File: config.mk
export PLATFORM = asap7
export DESIGN_NAME = frame_buf_multi
export DESIGN_NICKNAME = d
export VERILOG_FILES = /design/src/rtl/frame_buf_multi.sv
export SDC_FILE = /design/constraint.sdc
export NUM_CORES = 1
export LEC_CHECK = 0
export BUFFER_PORTS_ARGS = -buffer_cell BUFx2_ASAP7_75t_R
export CAP_MARGIN = 20
export CORE_ASPECT_RATIO = 0.5
export CORE_UTILIZATION = 56
export CORNER = TC
export DETAILED_ROUTE_END_ITERATION = 16
export PLACE_DENSITY = 0.84
export SLEW_MARGIN = 20
export SYNTH_ARGS = -nofsm -noshare
export SYNTH_HDL_FRONTEND = slang
export SYNTH_SLANG_ARGS = --single-unit
File: constraint.sdc
# times in ps, capacitances in fF
create_clock -name clk -period 260 [get_ports clk]
set_input_delay 26 -clock clk [delete_from_list [all_inputs] [get_ports clk]]
set_output_delay 26 -clock clk [all_outputs]
set_load 5 [all_outputs]
File: src/rtl/frame_buf_multi.sv
// N-buffer frame store: a writer fills one buffer while a reader scans the latest committed one.
// Optional define FRAME_BUF_REPEAT_EN: a read strobe with no new frame rescans the latest frame.
module frame_buf_multi #(
  parameter int DATA_WIDTH = 24,
  parameter int ADDR_WIDTH = 3,
  parameter int BUF_BITS   = 1
) (
  input  logic                  clk,
  input  logic                  reset,
  input  logic                  wr_en_in,
  input  logic [DATA_WIDTH-1:0] data_in,
  output logic                  wr_rdy,
  input  logic                  rd_en_in,
  output logic [DATA_WIDTH-1:0] data_out,
  output logic                  rd_valid,
  output logic                  frame_rdy,
  output logic                  frame_skip,
  output logic [BUF_BITS-1:0]   wr_buf,
  output logic [BUF_BITS-1:0]   rd_buf
);
  localparam int unsigned NUM_BUFS = 1 << BUF_BITS;
  localparam int unsigned DEPTH    = NUM_BUFS << ADDR_WIDTH;

  typedef enum logic [1:0] {W_IDLE, W_FILL, W_WAIT} wr_state_t;
  typedef enum logic       {R_IDLE, R_SCAN} rd_state_t;

  wr_state_t wr_state, wr_state_n;
  rd_state_t rd_state, rd_state_n;

  logic [DATA_WIDTH-1:0] data_mem [DEPTH];
  logic [ADDR_WIDTH-1:0] wr_addr, wr_addr_n, rd_addr, rd_addr_n;
  logic [BUF_BITS-1:0]   wr_buf_n, rd_buf_n, rd_buf_next, latest, free_buf;
  logic                  have_frame, repeat_ok, free_found;
  logic                  wr_accept, commit, rd_start, rd_step, rd_fire, rd_done, rd_busy_next;
  logic [BUF_BITS+ADDR_WIDTH-1:0] raddr;

`ifdef FRAME_BUF_REPEAT_EN
  assign repeat_ok = have_frame;
`else
  assign repeat_ok = 1'b0;
`endif

  assign wr_rdy    = (wr_state != W_WAIT);
  assign wr_accept = wr_en_in & wr_rdy;
  assign commit    = wr_accept && (wr_addr == '1);

  assign rd_start     = (rd_state == R_IDLE) && rd_en_in && (frame_rdy || repeat_ok);
  assign rd_step      = (rd_state == R_SCAN) && rd_en_in;
  assign rd_fire      = rd_start | rd_step;
  assign rd_done      = rd_step && (rd_addr == '1);
  assign rd_busy_next = rd_start || ((rd_state == R_SCAN) && !rd_done);
  assign rd_buf_next  = rd_start ? latest : rd_buf;
  assign raddr        = rd_start ? {latest, {ADDR_WIDTH{1'b0}}} : {rd_buf, rd_addr};

  // First buffer after wr_buf (circularly) the reader will not occupy next cycle;
  // wr_buf itself is never a candidate since it becomes (or already is) latest.
  always_comb begin
    free_found = 1'b0;
    free_buf   = wr_buf;
    for (int unsigned i = 1; i < NUM_BUFS; i++) begin
      if (!free_found && !(rd_busy_next && (wr_buf + BUF_BITS'(i)) == rd_buf_next)) begin
        free_found = 1'b1;
        free_buf   = wr_buf + BUF_BITS'(i);
      end
    end
  end

  always_comb begin
    wr_state_n = wr_state;
    wr_buf_n   = wr_buf;
    wr_addr_n  = wr_addr;
    case (wr_state)
      W_IDLE, W_FILL: begin
        if (wr_accept) begin
          if (commit) begin
            wr_addr_n = '0;
            if (free_found) begin
              wr_buf_n   = free_buf;
              wr_state_n = W_IDLE;
            end else begin
              wr_state_n = W_WAIT;
            end
          end else begin
            wr_addr_n  = wr_addr + 1'b1;
            wr_state_n = W_FILL;
          end
        end
      end
      W_WAIT: begin
        if (free_found) begin
          wr_buf_n   = free_buf;
          wr_state_n = W_IDLE;
        end
      end
      default: wr_state_n = W_IDLE;
    endcase
  end

  always_comb begin
    rd_state_n = rd_state;
    rd_buf_n   = rd_buf;
    rd_addr_n  = rd_addr;
    case (rd_state)
      R_IDLE: begin
        if (rd_start) begin
          rd_buf_n   = latest;
          rd_addr_n  = ADDR_WIDTH'(1);
          rd_state_n = R_SCAN;
        end
      end
      R_SCAN: begin
        if (rd_done) begin
          rd_addr_n  = '0;
          rd_state_n = R_IDLE;
        end else if (rd_step) begin
          rd_addr_n = rd_addr + 1'b1;
        end
      end
      default: rd_state_n = R_IDLE;
    endcase
  end

  always_ff @(posedge clk) begin
    if (reset) begin
      wr_state   <= W_IDLE;
      rd_state   <= R_IDLE;
      wr_buf     <= '0;
      rd_buf     <= '0;
      wr_addr    <= '0;
      rd_addr    <= '0;
      latest     <= '0;
      have_frame <= 1'b0;
      frame_rdy  <= 1'b0;
      frame_skip <= 1'b0;
      rd_valid   <= 1'b0;
      data_out   <= '0;
    end else begin
      wr_state   <= wr_state_n;
      rd_state   <= rd_state_n;
      wr_buf     <= wr_buf_n;
      rd_buf     <= rd_buf_n;
      wr_addr    <= wr_addr_n;
      rd_addr    <= rd_addr_n;
      frame_skip <= commit & frame_rdy;
      rd_valid   <= rd_fire;
      if (commit) begin
        latest     <= wr_buf;
        have_frame <= 1'b1;
        frame_rdy  <= 1'b1;
      end else if (rd_start) begin
        frame_rdy <= 1'b0;
      end
      if (rd_fire) data_out <= data_mem[raddr];
    end
  end

  // Storage is not cleared by reset, but a write strobe during reset is dropped.
  always_ff @(posedge clk) begin
    if (!reset && wr_accept) data_mem[{wr_buf, wr_addr}] <= data_in;
  end
endmodule

==> impl_results.md <==
- Count of synthesis-stage warnings from yosys: 1
- Commonest cells after routing, fill and taps aside: AO21x1, DFFHQNx1, NOR2x1, BUFx2, NOR2x2
- Slew Limit Fails: 0
- Max_cap viols: 0
- Routed WL: 7410 µm
- CP max FO: 27
- CP Class: reg2reg
- DR WL/cell: 3.11 µm
- Fraction of layout cells with a size suffix above 1: 0.356
- Synth cell types: 33
- Count of final setup violators: about 270
- Worst skew pair latency: 94 ps
- Vias post-DR: ~21000
- Status: finished, violations left
- Power Dens Cells: 13100 nW/µm²
- DRC violations left: 0
- Post-detail-place hpwl: 4230 µm
- Slew @ Worst Pin: 156 ps
- Fin Setup TNS: -3580 ps
- CTS buffer count: 21
- Worst Skew: between 10 and 15 ps
- Die H: approximately 18 µm
- Port buffer count: 57
- I/O Pins: 58
- CTS tree: done
- Failing checks: setup timing
- Final min period: 332 ps
- H-tree level count: 1
- Crit-path max cell delay: about 59 ps
- CTS Root Cell: BUFx8
- Antenna Violating Nets Remaining: 0
- Highest Clock Rate: ~3000 MHz
- Startpoint Class: flip-flop
- Pre-CTS WS: -47.0 ps
- Final nets: 2251
- Die ar.: slightly below 600 µm²
- Pin count of the biggest net entering global routing: 54
- DR pass1 iterations: 4
- Rows: 58
- Initial core utilization: 0.564
- Peak supply drop: 8.28 mV
- Finished layout cell area: between 300 and 400 µm²
- First-pass GRT wire length: around 10000 µm
- Setup WS post-layout: -72.4 ps
- Critical path buffer and inverter count: 1
- Slowest-stage cell, CP: DFFHQNx1
- Critical path arrival: around 400 ps
- Clock tree buffer depth: 3
- Post-Syn Instances: between 2000 and 2500
- Critical-path cell list: AND2x4 -> NAND2x2 -> BUFx16f -> OA211x2 -> OA21x2 -> OA33x2 -> AOI211x1
- Post-synthesis register bit count: around 420
- Mapped Area: approximately 280 µm²
- Tcrit/Tclk final: 1.28
- Setup crit end kind: flip-flop
- Mean post-synth cell area: around 0.13 µm²
- Endpoints failing hold: 0
- Most common cell after layout, fill and taps aside: AO21x1
- CTS sink cnt: between 400 and 500
- Worst hold path class: in2reg
- Sequential area share after synthesis: 0.444
- Vias per cell: between 8 and 9
- GP Congestion: between 0.5 and 0.6
- Worst R2R Setup Slack: -72 ps
- Dpl cell area: roughly 290 µm²
- Unrepaired setup endpoints after global routing: true
- Core area: between 400 and 500 µm²
- Total Routing Usage GR: 0.133
- Die width: around 34 µm
- Slew Limit Headroom: 0.513
- Reg clk slew, reported paths: 22 ps
- Crit path required time: 332 ps
- DRT iter0 DRCs: roughly 650
- Synthesis-to-layout area growth: 16.5%
- Synthesized Nets: 2111
- Vias in the first global route: about 18000
- Total gr overflow: 0
- ANT cells: 0
- Leakage: ~0.37 µW
- CP top delay family: compound AO/OA/AOI/OAI gates
-- timing repair --
item,4_1_cts,5_1_grt
hold buffers,64,0
setup endpoints to repair,96,207
pin swaps,10,18
gates cloned,11,24
resized for setup,67,230
hold endpoints to repair,393,0
setup buffers,6,11
-- where the power goes --
| part | total [µW] | leakage, µW | internal [µW] | switching (µW) |
|---|---|---|---|---|
| combinational | 531 | 0.264 | 334 | 197 |
| sequential | 2430 | 0.0922 | 2250 | 172 |
| clock | 1300 | 0.0126 | 630 | 668 |
| total | 4260 | 0.368 | 3220 | 1040 |
-- path summary, 6_finish.rpt --
path / startpoint / cells past startpoint / to
max: rd_state$_SDFF_PP0_ / 7 / data_out[12]$_SDFFE_PP0P_
max reg2reg: rd_state$_SDFF_PP0_ / 7 / data_out[12]$_SDFFE_PP0P_
min: data_in[18] / 3 / data_mem[4][18]$_DFFE_PP_
min reg2reg: data_out[12]$_SDFFE_PP0P_ / 1 / data_out[12]$_SDFFE_PP0P_
-- synth_stat cells --
cell / count / area share
XNOR2x2: 2 / 0.0012
BUFx2: 184 / 0.048
AOI211x1: 24 / 0.015
OR5x1: 2 / 0.00084
INVx4: 1 / 0.00031
AND2x2: 66 / 0.021
OA21x2: 105 / 0.039
OR3x1: 5 / 0.0016
BUFx4f: 2 / 0.00084
AND3x1: 38 / 0.012
DFFHQNx1: 423 / 0.44
BUFx6f: 7 / 0.0037
OR2x2: 27 / 0.0085
NOR2x1: 394 / 0.12
OA31x2: 1 / 0.00079
AND2x4: 1 / 0.00052
NOR3x1: 1 / 0.00058
INVx1: 42 / 0.0066
NAND2x1: 3 / 0.00094
AOI21x1: 1 / 0.00042
INVx3: 1 / 0.00026
AO221x1: 48 / 0.025
AO21x2: 3 / 0.0011
OA211x2: 50 / 0.021
INVx2: 2 / 0.00042
OA33x2: 24 / 0.013
OAI22x1: 1 / 0.00052
NAND2x2: 1 / 0.00052
AO22x1: 72 / 0.034
AO221x2: 1 / 0.00058
AO21x1: 509 / 0.16
AND4x1: 26 / 0.0095
BUFx3: 16 / 0.0050
-- metrics by stage --
stage                      util  hold WS [ps]  std cells  total power [µW]
after floorplan               -          33.4       2083              2840
after global placement    0.588          58.5       2231              2890
after detailed placement  0.588          58.5       2231              2900
after CTS                 0.624         0.366       2349              4160
after global routing      0.657         0.226       2383              4330
final                     0.657          4.22       2383              4260
-- metal layers --
metal,wire length (µm),share of wire,up-vias,GRT usage
M7,0,0,-,0
M6,0,0,0,0
M5,171,0.023,0,0.0159
M4,1390,0.19,199,0.0372
M3,3490,0.47,2036,0.264
M2,2350,0.32,11200,0.332
M1,-,-,7550,-
-- tightest hold or removal path, cell delays in order --
cell,delay [ps]
BUFx2,16
BUFx2,34
AO21x1,32
-- final cells by class --
type                       instances  area (µm²)
tap                              146        4.26
inverter                          46        2.25
clock inverter                     4       0.539
multi-input combinational       1408         146
fill                            2050         169
clock buffer                      33        7.80
timing repair buffer             323        39.8
sequential                       423         123
-- logic make-up after synthesis --
logic type	count (synthesis)	share of synthesized area
compound gates	839	0.310
simple gates	564	0.180
flops	423	0.444
buf+inv	255	0.0654
xor+xnor	2	0.00115
-- state kept, by name (all words and copies together), names as in the netlist --
register / count
frame_rdy: 1
rd_buf: 1
data_mem: 384
data_out: 24
wr_buf: 1
rd_valid: 1
frame_skip: 1
latest: 1
wr_state: 2
rd_addr: 3
wr_addr: 3
rd_state: 1
(Power assumes the default switching activity.)
